[src/rtl/bcd_seg7_pkg.sv]
// -----------------------------------------------------------------------------
// bcd_seg7_pkg
// Shared constants for the BCD to 7-segment display path.
//   - Active-low segment patterns (bit0=a .. bit6=g) for digits 0..9, plus
//     the blank and dash patterns.
//   - State encoding of the serial conversion FSM.
// -----------------------------------------------------------------------------
package bcd_seg7_pkg;

  localparam logic [6:0] SEG_0     = 7'h40;
  localparam logic [6:0] SEG_1     = 7'h79;
  localparam logic [6:0] SEG_2     = 7'h24;
  localparam logic [6:0] SEG_3     = 7'h30;
  localparam logic [6:0] SEG_4     = 7'h19;
  localparam logic [6:0] SEG_5     = 7'h12;
  localparam logic [6:0] SEG_6     = 7'h02;
  localparam logic [6:0] SEG_7     = 7'h78;
  localparam logic [6:0] SEG_8     = 7'h00;
  localparam logic [6:0] SEG_9     = 7'h10;
  localparam logic [6:0] SEG_BLANK = 7'h7F;
  localparam logic [6:0] SEG_DASH  = 7'h3F;

  typedef enum logic [1:0] {
    IDLE,
    CONV,
    COMMIT
  } state_t;

endpackage

[src/rtl/bcd_to_seg7.sv]
// -----------------------------------------------------------------------------
// bcd_to_seg7
// Combinational decoder from one BCD nibble to an active-low 7-segment
// pattern. Codes A..F are not valid BCD and show a dash (only g lit).
// Ports:
//   bcd  in  4  BCD digit
//   seg  out 7  active-low segments, bit0=a .. bit6=g
// -----------------------------------------------------------------------------
module bcd_to_seg7
  import bcd_seg7_pkg::*;
(
  input  logic [3:0] bcd,
  output logic [6:0] seg
);

  always_comb begin
    seg = SEG_DASH;
    case (bcd)
      4'd0:    seg = SEG_0;
      4'd1:    seg = SEG_1;
      4'd2:    seg = SEG_2;
      4'd3:    seg = SEG_3;
      4'd4:    seg = SEG_4;
      4'd5:    seg = SEG_5;
      4'd6:    seg = SEG_6;
      4'd7:    seg = SEG_7;
      4'd8:    seg = SEG_8;
      4'd9:    seg = SEG_9;
      default: seg = SEG_DASH;
    endcase
  end

endmodule

[src/rtl/bcd_seg7_display.sv]
// -----------------------------------------------------------------------------
// bcd_seg7_display
// Accepts a packed BCD word over valid/ready, converts it one digit per clock
// (most significant first) through a single shared decoder, then commits all
// digits to the display at once. Optional leading-zero blanking and a
// free-running blink mask are applied on the registered segment outputs.
// Ports:
//   i_clk       in  1             system clock
//   i_rst_n     in  1             asynchronous active-low reset
//   i_digits    in  4*NUM_DIGITS  packed BCD, [3:0] = units
//   i_valid     in  1             word valid
//   o_ready     out 1             idle, word can be accepted
//   i_blank_lz  in  1             blank leading zeros (sampled at handshake)
//   i_blink_en  in  1             enable blink masking
//   o_seg       out 7*NUM_DIGITS  active-low segments, [6:0] = units
//   o_done      out 1             one-cycle pulse when o_seg takes a new word
// Build option BCD_SEG7_DP_EN adds i_dp / o_dp (decimal points, o_dp
// active-low), captured and committed alongside the digits.
// -----------------------------------------------------------------------------
module bcd_seg7_display
  import bcd_seg7_pkg::*;
#(
  parameter int NUM_DIGITS = 3,
  parameter int BLINK_DIV  = 25_000_000
) (
  input  logic                    i_clk,
  input  logic                    i_rst_n,
  input  logic [4*NUM_DIGITS-1:0] i_digits,
  input  logic                    i_valid,
  output logic                    o_ready,
  input  logic                    i_blank_lz,
  input  logic                    i_blink_en,
  output logic [7*NUM_DIGITS-1:0] o_seg,
`ifdef BCD_SEG7_DP_EN
  input  logic [NUM_DIGITS-1:0]   i_dp,
  output logic [NUM_DIGITS-1:0]   o_dp,
`endif
  output logic                    o_done
);

  localparam int IDX_W = (NUM_DIGITS > 1) ? $clog2(NUM_DIGITS) : 1;
  localparam int CNT_W = $clog2(BLINK_DIV);
  localparam logic [IDX_W-1:0] IDX_MAX = IDX_W'(NUM_DIGITS - 1);
  localparam logic [CNT_W-1:0] CNT_MAX = CNT_W'(BLINK_DIV - 1);

  state_t                     state_reg, state_next;
  logic [IDX_W-1:0]           idx_reg, idx_next;
  logic                       lz_reg, lz_next;
  logic [NUM_DIGITS-1:0][3:0] shadow_reg;
  logic [NUM_DIGITS-1:0][6:0] staging_reg, staging_next;
  logic [NUM_DIGITS-1:0][6:0] display_reg, display_next;
  logic [7*NUM_DIGITS-1:0]    seg_reg, seg_next;
  logic                       done_reg;
  logic                       capture, commit;
  logic [3:0]                 cur_digit;
  logic [6:0]                 cur_seg;
  logic [CNT_W-1:0]           cnt_reg, cnt_next;
  logic                       blank_reg, blank_next;   // 1 = blink phase blank

`ifdef BCD_SEG7_DP_EN
  logic [NUM_DIGITS-1:0] dp_shadow_reg;
  logic [NUM_DIGITS-1:0] dp_stage_reg, dp_stage_next;  // active-low
  logic [NUM_DIGITS-1:0] dp_disp_reg, dp_disp_next;
  logic [NUM_DIGITS-1:0] dp_out_reg;
`endif

  // One decoder serves every digit; the FSM steps idx across the word.
  assign cur_digit = shadow_reg[idx_reg];

  bcd_to_seg7 u_dec (
    .bcd (cur_digit),
    .seg (cur_seg)
  );

  // ---------------- FSM state register ----------------
  always_ff @(posedge i_clk or negedge i_rst_n) begin
    if (!i_rst_n) begin
      state_reg   <= IDLE;
      idx_reg     <= '0;
      lz_reg      <= 1'b0;
      staging_reg <= '0;
`ifdef BCD_SEG7_DP_EN
      dp_stage_reg <= '0;
`endif
    end else begin
      state_reg   <= state_next;
      idx_reg     <= idx_next;
      lz_reg      <= lz_next;
      staging_reg <= staging_next;
`ifdef BCD_SEG7_DP_EN
      dp_stage_reg <= dp_stage_next;
`endif
    end
  end

  // ---------------- FSM next state / outputs ----------------
  always_comb begin
    state_next   = state_reg;
    idx_next     = idx_reg;
    lz_next      = lz_reg;
    staging_next = staging_reg;
`ifdef BCD_SEG7_DP_EN
    dp_stage_next = dp_stage_reg;
`endif
    o_ready = 1'b0;
    capture = 1'b0;
    commit  = 1'b0;
    case (state_reg)
      IDLE: begin
        o_ready = 1'b1;
        if (i_valid) begin
          capture    = 1'b1;
          idx_next   = IDX_MAX;
          lz_next    = i_blank_lz;
          state_next = CONV;
        end
      end
      CONV: begin
        // The units position (idx 0) is never blanked so zero reads "0".
        if (lz_reg && (cur_digit == 4'd0) && (idx_reg != '0)) begin
          staging_next[idx_reg] = SEG_BLANK;
`ifdef BCD_SEG7_DP_EN
          dp_stage_next[idx_reg] = 1'b1;
`endif
        end else begin
          staging_next[idx_reg] = cur_seg;
          lz_next               = 1'b0;
`ifdef BCD_SEG7_DP_EN
          dp_stage_next[idx_reg] = ~dp_shadow_reg[idx_reg];
`endif
        end
        if (idx_reg == '0) state_next = COMMIT;
        else               idx_next   = idx_reg - 1'b1;
      end
      COMMIT: begin
        commit     = 1'b1;
        state_next = IDLE;
      end
      default: state_next = IDLE;
    endcase
  end

  // ---------------- Shadow capture at handshake ----------------
  always_ff @(posedge i_clk or negedge i_rst_n) begin
    if (!i_rst_n) begin
      shadow_reg <= '0;
`ifdef BCD_SEG7_DP_EN
      dp_shadow_reg <= '0;
`endif
    end else if (capture) begin
      shadow_reg <= i_digits;
`ifdef BCD_SEG7_DP_EN
      dp_shadow_reg <= i_dp;
`endif
    end
  end

  // ---------------- Blink prescaler ----------------
  always_comb begin
    cnt_next   = '0;
    blank_next = 1'b0;
    if (i_blink_en) begin
      if (cnt_reg == CNT_MAX) begin
        cnt_next   = '0;
        blank_next = ~blank_reg;
      end else begin
        cnt_next   = cnt_reg + 1'b1;
        blank_next = blank_reg;
      end
    end
  end

  // ---------------- Display and output registers ----------------
  // The mask uses the next blink phase and the next display contents so a
  // commit or an i_blink_en drop shows on the very edge it happens.
  assign display_next = commit ? staging_reg : display_reg;
`ifdef BCD_SEG7_DP_EN
  assign dp_disp_next = commit ? dp_stage_reg : dp_disp_reg;
`endif

  for (genvar gi = 0; gi < NUM_DIGITS; gi++) begin : g_mask
    assign seg_next[7*gi +: 7] = blank_next ? SEG_BLANK : display_next[gi];
  end

  always_ff @(posedge i_clk or negedge i_rst_n) begin
    if (!i_rst_n) begin
      cnt_reg     <= '0;
      blank_reg   <= 1'b0;
      display_reg <= {NUM_DIGITS{SEG_BLANK}};
      seg_reg     <= '1;
      done_reg    <= 1'b0;
`ifdef BCD_SEG7_DP_EN
      dp_disp_reg <= '1;
      dp_out_reg  <= '1;
`endif
    end else begin
      cnt_reg     <= cnt_next;
      blank_reg   <= blank_next;
      display_reg <= display_next;
      seg_reg     <= seg_next;
      done_reg    <= commit;
`ifdef BCD_SEG7_DP_EN
      dp_disp_reg <= dp_disp_next;
      dp_out_reg  <= blank_next ? '1 : dp_disp_next;
`endif
    end
  end

  assign o_seg  = seg_reg;
  assign o_done = done_reg;
`ifdef BCD_SEG7_DP_EN
  assign o_dp   = dp_out_reg;
`endif

endmodule
[config.mk]
export PLATFORM = ihp-sg13g2
export DESIGN_NAME = bcd_seg7_display
export DESIGN_NICKNAME = d
export VERILOG_FILES = /design/src/rtl/bcd_seg7_pkg.sv /design/src/rtl/bcd_to_seg7.sv /design/src/rtl/bcd_seg7_display.sv
export SDC_FILE = /design/constraint.sdc
export NUM_CORES = 1
export LEC_CHECK = 0
export ABC_AREA = 1
export BUFFER_PORTS_ARGS = -buffer_cell sg13g2_buf_2
export CORE_MARGIN = 17
export CORE_UTILIZATION = 23
export DETAILED_ROUTE_END_ITERATION = 7
export RECOVER_POWER = 100
export SYNTH_ARGS = -nofsm -noshare
export SYNTH_HDL_FRONTEND = slang
export SYNTH_HIERARCHICAL = 1
export SYNTH_SLANG_ARGS = --single-unit
[constraint.sdc]
create_clock -name i_clk -period 1.5 [get_ports i_clk]
set_input_delay 0.15 -clock i_clk [delete_from_list [all_inputs] [get_ports i_clk]]
set_output_delay 0.15 -clock i_clk [all_outputs]
set_load 0.1 [all_outputs]
### After elaboration in Yosys (flattened, before gate mapping)

Memories as Yosys holds them, arrays and structs flattened.
Index checks and enable logic that the tools add are counted.
Widths: inputs -> output; s select.

* add/sub/neg operators: 2
* bitwise gates (word level): 2
* magnitude comparators: 2
* muxes and demuxes: 27
* reduce and logical (&&, ||, !) cells: 11
* eq/ne operators: 7

Operators by type and width (count)
* $mux 25: 2
* $mux 21: 2
* $mux 7: 4
* $add 25x1->25 const B: 1
* $eq 25x25->1 const B: 1
* $bwmux 21: 1
* $or 21x21->21: 1
* $demux 7 s2: 1
* $bmux 4 s2: 1
* $mux 1: 8
* $mux 2: 4
* $ne 2x2->1 const B: 4
* $pmux 2 s2: 2
* $reduce_and 3->1: 2
* $logic_not 2->1: 2
* $logic_not 4->1: 1
* $mux 4: 1
* $reduce_bool 2->1: 2
* $logic_and 1x1->1: 3
* $lt 2x3->1 const B: 1
* $eq 2x1->1 const B: 1
* $eq 2x2->1 const B: 1
* $ge 2x1->1 const B: 1
* $pmux 1 s2: 1
* 3 further kinds: 3

* output and inout bits: 23
* register bits: 107
* input bits: 17
* ROM bits: 112
* memories kept: 1

Memory list
* (no name shown): depth 16, width 7, read ports 1, clocked after Yosys merged registers in 0, wr ports 0, RTL line bcd_to_seg7.sv:18 `case (bcd)`

### Logic depth before layout (Yosys ltp)

Gate-level depths: netlist of the first run.

* depth in word-level cells: 7
* depth in mapped cells: 14

### Modules after synthesis

The synthesis of the first run kept the hierarchy.

Modules (own cells, without submodules)
* bcd_seg7_display: area each 8121.2 sq um, times used 1, seq. area each 5241.8 sq um, cells an instance 459
* bcd_to_seg7: area each 232.2 sq um, times used 1, seq. area each 0.0 sq um, cells an instance 24

### Worst setup path after synthesis of the first run

Ideal clock, no wire load.

* path kind: register -> register
* start: reg state_reg[0]
* end: reg shadow_reg[4] in the netlist's numbering
* arrival: 1.665 ns
* stages on the path, launching flop included: 5
* path buffers: 1
* setup slack: -0.283 ns
* path through: dfrbpq_1 -> nor2_1 -> nand2_1 -> buf_1 -> mux2_1

* cells in the longest elaborated chain, start to end: 2

RTL lines
* start, declared: RTL line bcd_seg7_display.sv:46 `state_t state_reg, state_next;`
* start signal, assigned: RTL line bcd_seg7_display.sv:86 `state_reg <= state_next;`
* $logic_not 2->1: RTL line bcd_seg7_display.sv:108 `case (state_reg)`
* $mux 1: RTL line bcd_seg7_display.sv:108
* end signal, assigned: RTL line bcd_seg7_display.sv:151 `shadow_reg <= i_digits;`
* end, declared: RTL line bcd_seg7_display.sv:49 `logic [NUM_DIGITS-1:0][3:0] shadow_reg;`

Every way passes these cells.
A chain may end at the register's enable or synchronous reset.

### Worst setup path after layout of the first run

* start: reg cnt_reg[0]
* end: reg cnt_reg[18]

* cells in the longest elaborated chain, start to end: 3
* elaborated cells between the ends (all ways): 4

RTL lines
* start, declared: RTL line bcd_seg7_display.sv:57 `logic [CNT_W-1:0] cnt_reg, cnt_next;`
* start signal, assigned: RTL line bcd_seg7_display.sv:197 `cnt_reg <= cnt_next;`
* $add 25x1->25 or $eq 25x25->1 (tied branches): RTL line bcd_seg7_display.sv:167, bcd_seg7_display.sv:163
* $mux 25 *: RTL line bcd_seg7_display.sv:163 `if (cnt_reg == CNT_MAX) begin`
* $mux 25 *: RTL line bcd_seg7_display.sv:162 `if (i_blink_en) begin`
* net cnt_next[18]: RTL line bcd_seg7_display.sv:57

Mark *: on every way through the listed nets, which the timed path passes. The rest lies on a longest branch.

==> impl_metrics.env, run 1 <==
export IMPL_count_of_hold_fix_buffers_inserted_at_cts=0
export IMPL_tap_cells=0
export IMPL_synthMostInstantiatedCell="dfrbpq_1"
export IMPL_min_period_over_period_pct=101
export IMPL_fin_crit_ns=1.52
export IMPL_diodes=0
export IMPL_die_width_um=225
export IMPL_grt_max_degree=17
export IMPL_max_slew_worst_pin_slew_ns=0.245
export IMPL_power_static_leakage_uw=1.61
export IMPL_h_tree_depth=4
export IMPL_grt_antenna_before_repair=0
export IMPL_sequential_cell_area_fraction_in_the_yosys_report_pct=62.8
export IMPL_arrival_ns=1.68
export IMPL_drc_violation_count_after_routing=0
export IMPL_io_buffer_count=39
export IMPL_routed_via_density=5.56
export IMPL_layout_area_overhead_vs_synth_pct=22.9
export IMPL_place_worst_setup_slack_ns=-0.0996
export IMPL_mappedNetlistNets=500
export IMPL_stdcell_count=601
export IMPL_post_drt_wl_per_cell_um=22.4
export IMPL_ys_flop_type="dfrbpq_1"
export IMPL_power_density_cell_area_nw_per_um2=1040
export IMPL_numCtsBuffers=17
export IMPL_worst_setup_path_start_kind="flop"
export IMPL_synth_area_per_cell_um2=17.3
export IMPL_detail_route_wirelength_um=13400
export IMPL_max_cap_viol_count=0
export IMPL_hpwl_um=9960
export IMPL_grt_pass1_vias=3459
export IMPL_cts_root_buffer="buf_8"
export IMPL_drive_above_1_share_pct=22.1
export IMPL_timing_max_slew_rel_slack_pct=90.2
export IMPL_setup_viol_count_final=2
export IMPL_number_of_flip_flops_in_the_largest_register=25
export IMPL_report_final_hold_viol_count=0
export IMPL_synth_top_cell_area_share_pct=62.8
export IMPL_final_setup_tns_ns=-0.0341
export IMPL_clock_network_latency_to_the_later_pin_of_the_worst_skew_pair_ns=0.30
export IMPL_placed_area_um2=9040
export IMPL_design_power_total_uw=10700
export IMPL_clock_tree_buffer_depth=2
export IMPL_worstPathRequired_ns=1.66
export IMPL_rows=49
export IMPL_worst_hold_class="input port to flop"
export IMPL_criticalPathCategory="flop to flop"
export IMPL_post_synth_inst_count=483
export IMPL_drt_first_pass_iters=4
export IMPL_fill_cell_count=2372
export IMPL_netlist_top_cell_by_area="dfrbpq_1"
export IMPL_top_level_ports=40
export IMPL_initial_core_util_pct=23.7
export IMPL_place_congestion=0.475
export IMPL_timing_hold_worst_start="i_blank_lz"
export IMPL_grt_usage_pct=3.64
export IMPL_critical_path_peak_fanout=4
export IMPL_routed_wl_metal3_um=6350
export IMPL_slew_viol_final=0
export IMPL_netlist_area_um2=8350
export IMPL_globalRouteOverflowTotal=0
export IMPL_vdd_ir_drop_max_uv=11200
export IMPL_setup_reg_to_reg_worst_slack_ns=-0.02
export IMPL_placed_cells_incl_taps=560
export IMPL_setup_worst_path_end_class="flop"
export IMPL_worst_r2r_startpoint="cnt_reg[0]"
export IMPL_violations="max-fanout violations, negative setup slack"
export IMPL_die_y_um=225
export IMPL_finish_net_count=615
export IMPL_max_freq_mhz=659
export IMPL_wire_length_of_the_first_global_routing_pass_um=21100
export IMPL_rsz0062_at_grt="true"
export IMPL_yosysWarningCount=4
export IMPL_netlist_top_cells_count="dfrbpq_1, inv_1, nor2_1"
export IMPL_ys_types=24
export IMPL_setup_ws_ns=-0.0181
export IMPL_status="finished, violations left"
export IMPL_die_outline_area_um2=50400
export IMPL_drv_fanout=1
export IMPL_worst_setup_hold_path_clk_slew_ns=0.03
export IMPL_netlist_top_cells_area="dfrbpq_1, nor2_1, inv_1"
export IMPL_numClockSinks=107
export IMPL_drt_initial_drc_count=94
export IMPL_timing_clock_skew_ns=0.00403
export IMPL_tritoncts="built"
export IMPL_metal4WireLength_um=163
export IMPL_finish_instance_area_um2=10300
export IMPL_crit_start="cnt_reg[0]"
export IMPL_num_vias=3343
export IMPL_ys_ff_latch=107
export IMPL_ant_nets=0
export IMPL_wl_metal2_um=6940
export IMPL_placeableCoreArea_um2=35200
==> cell families after synthesis <==
family / Yosys count / share of synthesized area, %
buffers and inverters: 95 / 6.60
flip-flops: 107 / 62.8
AND/OR/NAND/NOR: 198 / 20.1
multiplexers: 12 / 2.61
AO/OA/AOI/OAI: 70 / 7.77
XOR/XNOR: 1 / 0.174
==> power breakdown <==
| group | switching (uW) | total (uW) | internal [uW] |
|---|---|---|---|
| Clock | 803 | 2410 | 1610 |
| Sequential | 211 | 5160 | 4950 |
| Combinational | 2130 | 3120 | 984 |
| Total | 3150 | 10700 | 7540 |
==> placed cells by master (no fill, tap or decap), drive strengths merged <==
| master | netlist | routed |
|---|---|---|
| a22oi | 3 | 3 |
| and3 | 1 | 1 |
| o21ai | 40 | 40 |
| buf | 13 | 126 |
| xnor2 | 1 | 1 |
| nor4 | 3 | 3 |
| nand3 | 20 | 20 |
| nand2 | 49 | 49 |
| dfrbpq | 107 | 107 |
| a21oi | 26 | 26 |
| a21o | 1 | 1 |
| nand2b | 2 | 2 |
| nand4 | 2 | 2 |
| nor2 | 65 | 65 |
| nor3 | 29 | 29 |
| inv | 82 | 87 |
| and2 | 2 | 2 |
| mux2 | 12 | 12 |
| nor2b | 25 | 25 |
==> repair_timing <==
| item | in CTS | in global routing |
|---|---|---|
| pin swaps | 2 | 10 |
| endpoints found under the setup margin | 28 | 50 |
| setup buffers | 3 | 16 |
| gates resized for setup | 2 | 59 |
==> through the flow <==
step           hold WS (ns)  util [%]
2_1_floorplan         0.237         -
3_3_place_gp          0.256      25.7
3_5_place_dp          0.257      25.7
4_1_cts              0.0185      28.0
5_1_grt              0.0139      29.2
6_report             0.0316      29.2
==> layout make-up <==
| cell class | instances | area (um2) | share of cell area [%] |
|---|---|---|---|
| clock buffers | 17 | 749 | 7.30 |
| flip-flops and latches | 107 | 5250 | 51.1 |
| clock inverters | 5 | 27.2 | 0.265 |
| multi-input cells | 281 | 2690 | 26.2 |
| repair buffers | 109 | 1080 | 10.5 |
| inverters | 82 | 470 | 4.58 |
==> routing by layer <==
| metal | part of all wire (%) | global-route usage, % |
|---|---|---|
| Metal2 | 52 | 8.37 |
| Metal3 | 47 | 6.36 |
| Metal4 | 1.2 | 0.0173 |
| Metal5 | 0 | 0 |
==> critical path: stages, from the launching register on <==
cell	delay, ns
dfrbpq_2	0.19
nand2_2	0.06
nor3_2	0.09
nand4_1	0.14
nor3_2	0.11
nand3_1	0.12
nor3_2	0.11
buf_1	0.11
buf_8	0.08
inv_2	0.03
nor2_2	0.06
nand2_2	0.07
nor2_2	0.08
nor2_1	0.05
nor3_1	0.09
==> final timing paths <==
check                                   to  cells past startpoint
max in group asynchronous        o_seg[20]                      3
min reg2reg                display_reg[19]                      1
max reg2reg                    cnt_reg[18]                     14
max                            cnt_reg[18]                     14
min                                 lz_reg                      3
min in group asynchronous   staging_reg[9]                      1
(Power assumes the default switching activity.)
==> run 2, diff against run 1 <==
- BUFFER_PORTS_ARGS: -buffer_cell sg13g2_buf_2 -> -buffer_cell sg13g2_buf_4
==> impl_metrics.env, run 2 (synthesis results as in run 1) <==
export IMPL_drive_above_1_share_pct=17.2
export IMPL_fin_crit_ns=1.48
export IMPL_setup_reg_to_reg_worst_slack_ns=0.02
export IMPL_critical_path_peak_fanout=4
export IMPL_hpwl_um=10100
export IMPL_number_of_flip_flops_in_the_largest_register=25
export IMPL_power_density_cell_area_nw_per_um2=1050
export IMPL_fill_cell_count=2359
export IMPL_numCtsBuffers=17
export IMPL_worst_hold_class="input port to flop"
export IMPL_rsz0062_at_grt="true"
export IMPL_io_buffer_count=39
export IMPL_timing_max_slew_rel_slack_pct=82.5
export IMPL_cp_buffers_inverters=4
export IMPL_routed_wl_metal3_um=6420
export IMPL_finish_instance_area_um2=10300
export IMPL_wl_metal2_um=6800
export IMPL_die_outline_area_um2=50400
export IMPL_post_drt_wl_per_cell_um=21.9
export IMPL_finish_net_count=616
export IMPL_setup_viol_count_final=0
export IMPL_worst_setup_path_start_kind="flop"
export IMPL_mostFrequentLayoutCells="dfrbpq_1, buf_1, inv_1, nor2_1, o21ai_1"
export IMPL_drt_first_pass_iters=4
export IMPL_path_cells="inv_1, nor3_2, nand4_1, nor3_2, nand3_1, nor3_2, buf_1, buf_2, inv_2, nor2_2, nand2_2, nor2_2, nor2_1, nor3_1"
export IMPL_worstPathRequired_ns=1.67
export IMPL_violations="max-fanout violations"
export IMPL_detail_route_wirelength_um=13400
export IMPL_die_width_um=225
export IMPL_placeableCoreArea_um2=35200
export IMPL_vdd_ir_drop_max_uv=10700
export IMPL_worst_setup_hold_path_clk_slew_ns=0.03
export IMPL_cts_root_buffer="buf_8"
export IMPL_num_vias=3402
export IMPL_hold_slack_ns=0.0321
export IMPL_setup_worst_path_end_class="flop"
export IMPL_drt_initial_drc_count=145
export IMPL_routed_via_density=5.56
export IMPL_clock_tree_buffer_depth=2
export IMPL_diodes=0
export IMPL_grt_usage_pct=3.63
export IMPL_drv_fanout=1
export IMPL_max_freq_mhz=674
export IMPL_tap_cells=0
export IMPL_power_static_leakage_uw=1.62
export IMPL_numClockSinks=107
export IMPL_min_period_over_period_pct=99.0
export IMPL_arrival_ns=1.65
export IMPL_max_slew_worst_pin_slew_ns=0.439
export IMPL_max_cap_viol_count=0
export IMPL_tritoncts="built"
export IMPL_slew_viol_final=0
export IMPL_critical_path_top_delay_family="simple AND/OR/NAND/NOR gates"
export IMPL_ant_nets=0
export IMPL_place_congestion=0.478
export IMPL_rows=49
export IMPL_grt_max_degree=17
export IMPL_status="finished, violations left"
export IMPL_place_worst_setup_slack_ns=-0.0254
export IMPL_timing_clock_skew_ns=0.00761
export IMPL_initial_core_util_pct=23.7
export IMPL_final_common_cell="dfrbpq_1"
export IMPL_wire_length_of_the_first_global_routing_pass_um=21400
export IMPL_clock_network_latency_to_the_later_pin_of_the_worst_skew_pair_ns=0.30
export IMPL_criticalPathCategory="flop to flop"
export IMPL_slowest_stage_delay_cp_ns=0.19
export IMPL_layout_area_overhead_vs_synth_pct=23.0
export IMPL_critical_path_top_cell_by_count="nor3_2"
export IMPL_grt_antenna_before_repair=0
export IMPL_metal4WireLength_um=184
export IMPL_die_y_um=225
export IMPL_drc_violation_count_after_routing=0
export IMPL_layout_core_utilization_pct=29.2
export IMPL_top_level_ports=40
export IMPL_grt_pass1_vias=3488
export IMPL_globalRouteOverflowTotal=0
export IMPL_h_tree_depth=4
export IMPL_report_final_hold_viol_count=0
export IMPL_crit_path_top_delay_cell="dfrbpq_2"
export IMPL_placed_area_um2=9310
export IMPL_setup_ws_ns=0.0155
-- run 2: changes by cell type in the layout (fill, tap and decap cells not counted), sizes merged --
cell / delta
dlygate4sd3: +1
buf: +10
-- run 2: routing by layer --
layer	track usage, %	part of all wire, %
Metal2	8.38	51
Metal3	6.35	48
Metal4	0	1.4
Metal5	0	0
-- run 2: worst paths after layout --
path,start,endpoint,cells after the start
min reg2reg,cnt_reg[0],cnt_reg[0],1
min in group asynchronous,i_rst_n,display_reg[9],1
max,cnt_reg[2],cnt_reg[18],14
max reg2reg,cnt_reg[2],cnt_reg[18],14
min,i_digits[1],shadow_reg[1],3
max in group asynchronous,i_rst_n,display_reg[4],3
-- run 2: power by group --
part	switching, uW	internal, uW
clock network	821	1680
registers	208	4950
logic	2140	973
-- run 2: timing repair --
action                                 CTS  global route
setup buffers                            0            16
setup endpoints to repair                9            46
endpoints found under the hold margin    1             0
pin swaps                                0            10
hold buffers                             1             0
resized for setup                        2            43
-- run 2: layout make-up --
cell class              count  area (um2)  area share, %
clock buffers              27         822           8.00
repair buffers            110        1050           10.2
multi-input cells         281        2670           25.9
inverters                  82         466           4.54
flip-flops and latches    107        5250           51.1
clock inverters             5        27.2          0.265
-- run 2: tightest hold or removal path, stage by stage --
cell	delay [ns]
buf_4	0.06
nor2_1	0.06
a21oi_1	0.03
-- run 2: metrics by stage --
| stage | power (uW) | std cells | TNS, ns |
|---|---|---|---|
| 2_1_floorplan | 7440 | 483 | -0.252 |
| 4_1_cts | 10900 | 596 | 0 |
| 3_5_place_dp | 8400 | 563 | -0.0989 |
| 6_report | 10800 | 612 | 0 |
| 3_3_place_gp | 8360 | 563 | 0 |
| 5_1_grt | 11300 | 612 | -1.27 |
==> run 3, diff against run 2 <==
- ABC_AREA: 1 -> default
- GPL_TIMING_DRIVEN: default -> 1
==> impl_metrics.env, run 3 <==
export IMPL_criticalPathCategory="flop to flop"
export IMPL_synth_top_cell_area_share_pct=56.8
export IMPL_finish_instance_area_um2=10500
export IMPL_place_congestion=0.489
export IMPL_netlist_top_cells_count="dfrbpq_1, nand2_1, inv_1"
export IMPL_diodes=0
export IMPL_cts_root_buffer="buf_8"
export IMPL_clock_network_latency_to_the_later_pin_of_the_worst_skew_pair_ns=0.30
export IMPL_grt_pass1_vias=3868
export IMPL_critical_path_top_delay_family="simple AND/OR/NAND/NOR gates"
export IMPL_netlist_area_um2=9230
export IMPL_num_vias=3627
export IMPL_worstPathRequired_ns=1.65
export IMPL_netlist_top_cells_area="dfrbpq_1, nand2_1, a221oi_1"
export IMPL_routed_via_density=6.12
export IMPL_crit_path_top_delay_cell="or3_1"
export IMPL_ys_ff_latch=107
export IMPL_die_width_um=234
export IMPL_critical_path_peak_fanout=8
export IMPL_max_cap_viol_count=0
export IMPL_grt_antenna_before_repair=0
export IMPL_hpwl_um=11400
export IMPL_worst_hold_class="input port to flop"
export IMPL_finish_net_count=607
export IMPL_io_buffer_count=39
export IMPL_arrival_ns=1.54
export IMPL_fin_crit_ns=1.40
export IMPL_tritoncts="built"
export IMPL_slowest_stage_delay_cp_ns=0.29
export IMPL_setup_worst_path_end_class="flop"
export IMPL_number_of_flip_flops_in_the_largest_register=25
export IMPL_post_drt_wl_per_cell_um=25.3
export IMPL_mappedNetlistNets=518
export IMPL_ys_flop_type="dfrbpq_1"
export IMPL_top_level_ports=40
export IMPL_placeableCoreArea_um2=39200
export IMPL_rows=52
export IMPL_numCtsBuffers=17
export IMPL_mostFrequentLayoutCells="dfrbpq_1, buf_1, nand2_1, inv_1, nor2_1"
export IMPL_multiInputGateArea_um2=3240
export IMPL_status="finished, violations left"
export IMPL_power_static_leakage_uw=1.85
export IMPL_layout_area_overhead_vs_synth_pct=13.3
export IMPL_die_outline_area_um2=54900
export IMPL_power_density_cell_area_nw_per_um2=1050
export IMPL_min_period_over_period_pct=93.3
export IMPL_drc_violation_count_after_routing=0
export IMPL_yosysWarningCount=4
export IMPL_path_cells="and4_1, nand4_1, or3_1, buf_1, a221oi_1"
export IMPL_layout_area_seq_um2=5240
export IMPL_report_final_hold_viol_count=0
export IMPL_drv_fanout=1
export IMPL_drt_first_pass_iters=4
export IMPL_max_freq_mhz=715
export IMPL_setup_ws_ns=0.101
export IMPL_sequential_cell_area_fraction_in_the_yosys_report_pct=56.8
export IMPL_drive_above_1_share_pct=7.59
export IMPL_final_common_cell="dfrbpq_1"
export IMPL_wire_length_of_the_first_global_routing_pass_um=24500
export IMPL_clock_tree_buffer_depth=2
export IMPL_post_synth_inst_count=501
export IMPL_netlist_top_cell_by_area="dfrbpq_1"
export IMPL_setup_viol_count_final=0
export IMPL_placed_area_um2=9800
export IMPL_numClockSinks=107
export IMPL_grt_usage_pct=3.84
export IMPL_detail_route_wirelength_um=15000
export IMPL_globalRouteOverflowTotal=0
export IMPL_cp_buffers_inverters=1
export IMPL_synth_area_per_cell_um2=18.4
export IMPL_violations="max-fanout violations"
export IMPL_drt_initial_drc_count=145
export IMPL_ys_types=34
export IMPL_max_slew_worst_pin_slew_ns=0.439
export IMPL_worst_setup_path_start_kind="flop"
export IMPL_tap_cells=0
export IMPL_die_y_um=234
export IMPL_worst_setup_hold_path_clk_slew_ns=0.03
export IMPL_timing_max_slew_rel_slack_pct=82.5
export IMPL_grt_max_degree=17
export IMPL_h_tree_depth=4
export IMPL_vdd_ir_drop_max_uv=10100
export IMPL_initial_core_util_pct=23.5
export IMPL_slew_viol_final=0
export IMPL_synthMostInstantiatedCell="dfrbpq_1"
export IMPL_place_worst_setup_slack_ns=0.0889
export IMPL_ant_nets=0
export IMPL_timing_clock_skew_ns=0.00585
export IMPL_fill_cell_count=2643
-- run 3: cell types whose count changed in the layout (fill, tap and decap cells not counted), moves of 13 or more --
cell | before | now
inv_1 | 80 | 53
nor3_1 | 19 | 2
nand2_2 | 14 | 0
o21ai_1 | 40 | 25
a21oi_1 | 24 | 11
nor2_1 | 56 | 34
nor2b_1 | 20 | 7
nand2_1 | 35 | 69
a221oi_1 | 0 | 30
-- run 3: logic make-up after synthesis --
family	Yosys count	synth area share, %
AOI/OAI and AO/OA	82	10.2
xor gates and xnor gates	13	2.05
buffers and inverters	89	8.14
DFF	107	56.8
muxes	23	4.52
and+or+nand+nor	187	18.3
-- run 3: cell type report --
| cell class | count | area share, % |
|---|---|---|
| flip-flops and latches | 107 | 50.1 |
| inverters | 49 | 2.57 |
| repair buffers | 110 | 8.90 |
| clock buffers | 17 | 7.17 |
| multi-input cells | 305 | 31.0 |
| clock inverters | 5 | 0.260 |
-- run 3: path summary, 6_finish.rpt --
kind	from	to	slack (ns)	cells past startpoint
max reg2reg	cnt_reg[12]	o_seg[17]	0.10	5
min in group asynchronous	i_rst_n	o_seg[3]	0.18	1
min reg2reg	display_reg[17]	display_reg[17]	0.29	2
max	cnt_reg[12]	o_seg[17]	0.10	5
min	i_digits[3]	shadow_reg[3]	0.04	2
max in group asynchronous	i_rst_n	cnt_reg[10]	0.77	3
-- run 3: per-layer routing --
layer	up-vias	routed length, um	global-route usage (%)
Metal5	-	5	0
Metal4	2	102	0
Metal3	21	6870	6.54
Metal2	1624	8040	9.06
Metal1	1980	-	-
-- run 3: report_power, final --
group	internal (uW)	total, uW	switching (uW)
Clock	1610	2410	803
Combinational	1010	3070	2060
Sequential	5270	5530	260
Total	7890	11000	3120
-- run 3: timing repair --
item	CTS	global route
setup buffers	0	7
resized for setup	0	2
endpoints found under the setup margin	0	14
hold endpoints to repair	1	0
hold buffers	1	0
-- run 3: through the flow --
stage	total power [uW]	setup TNS, ns	instances	hold WS (ns)	utilization [%]
floorplan	7880	0	501	0.240	-
global placement	8760	0	563	0.279	25.0
detailed placement	8780	0	563	0.283	25.0
CTS	11200	0	586	0.00881	27.0
global route	11600	-0.0106	593	0.00263	26.6
finish	11000	0	593	0.0399	26.6
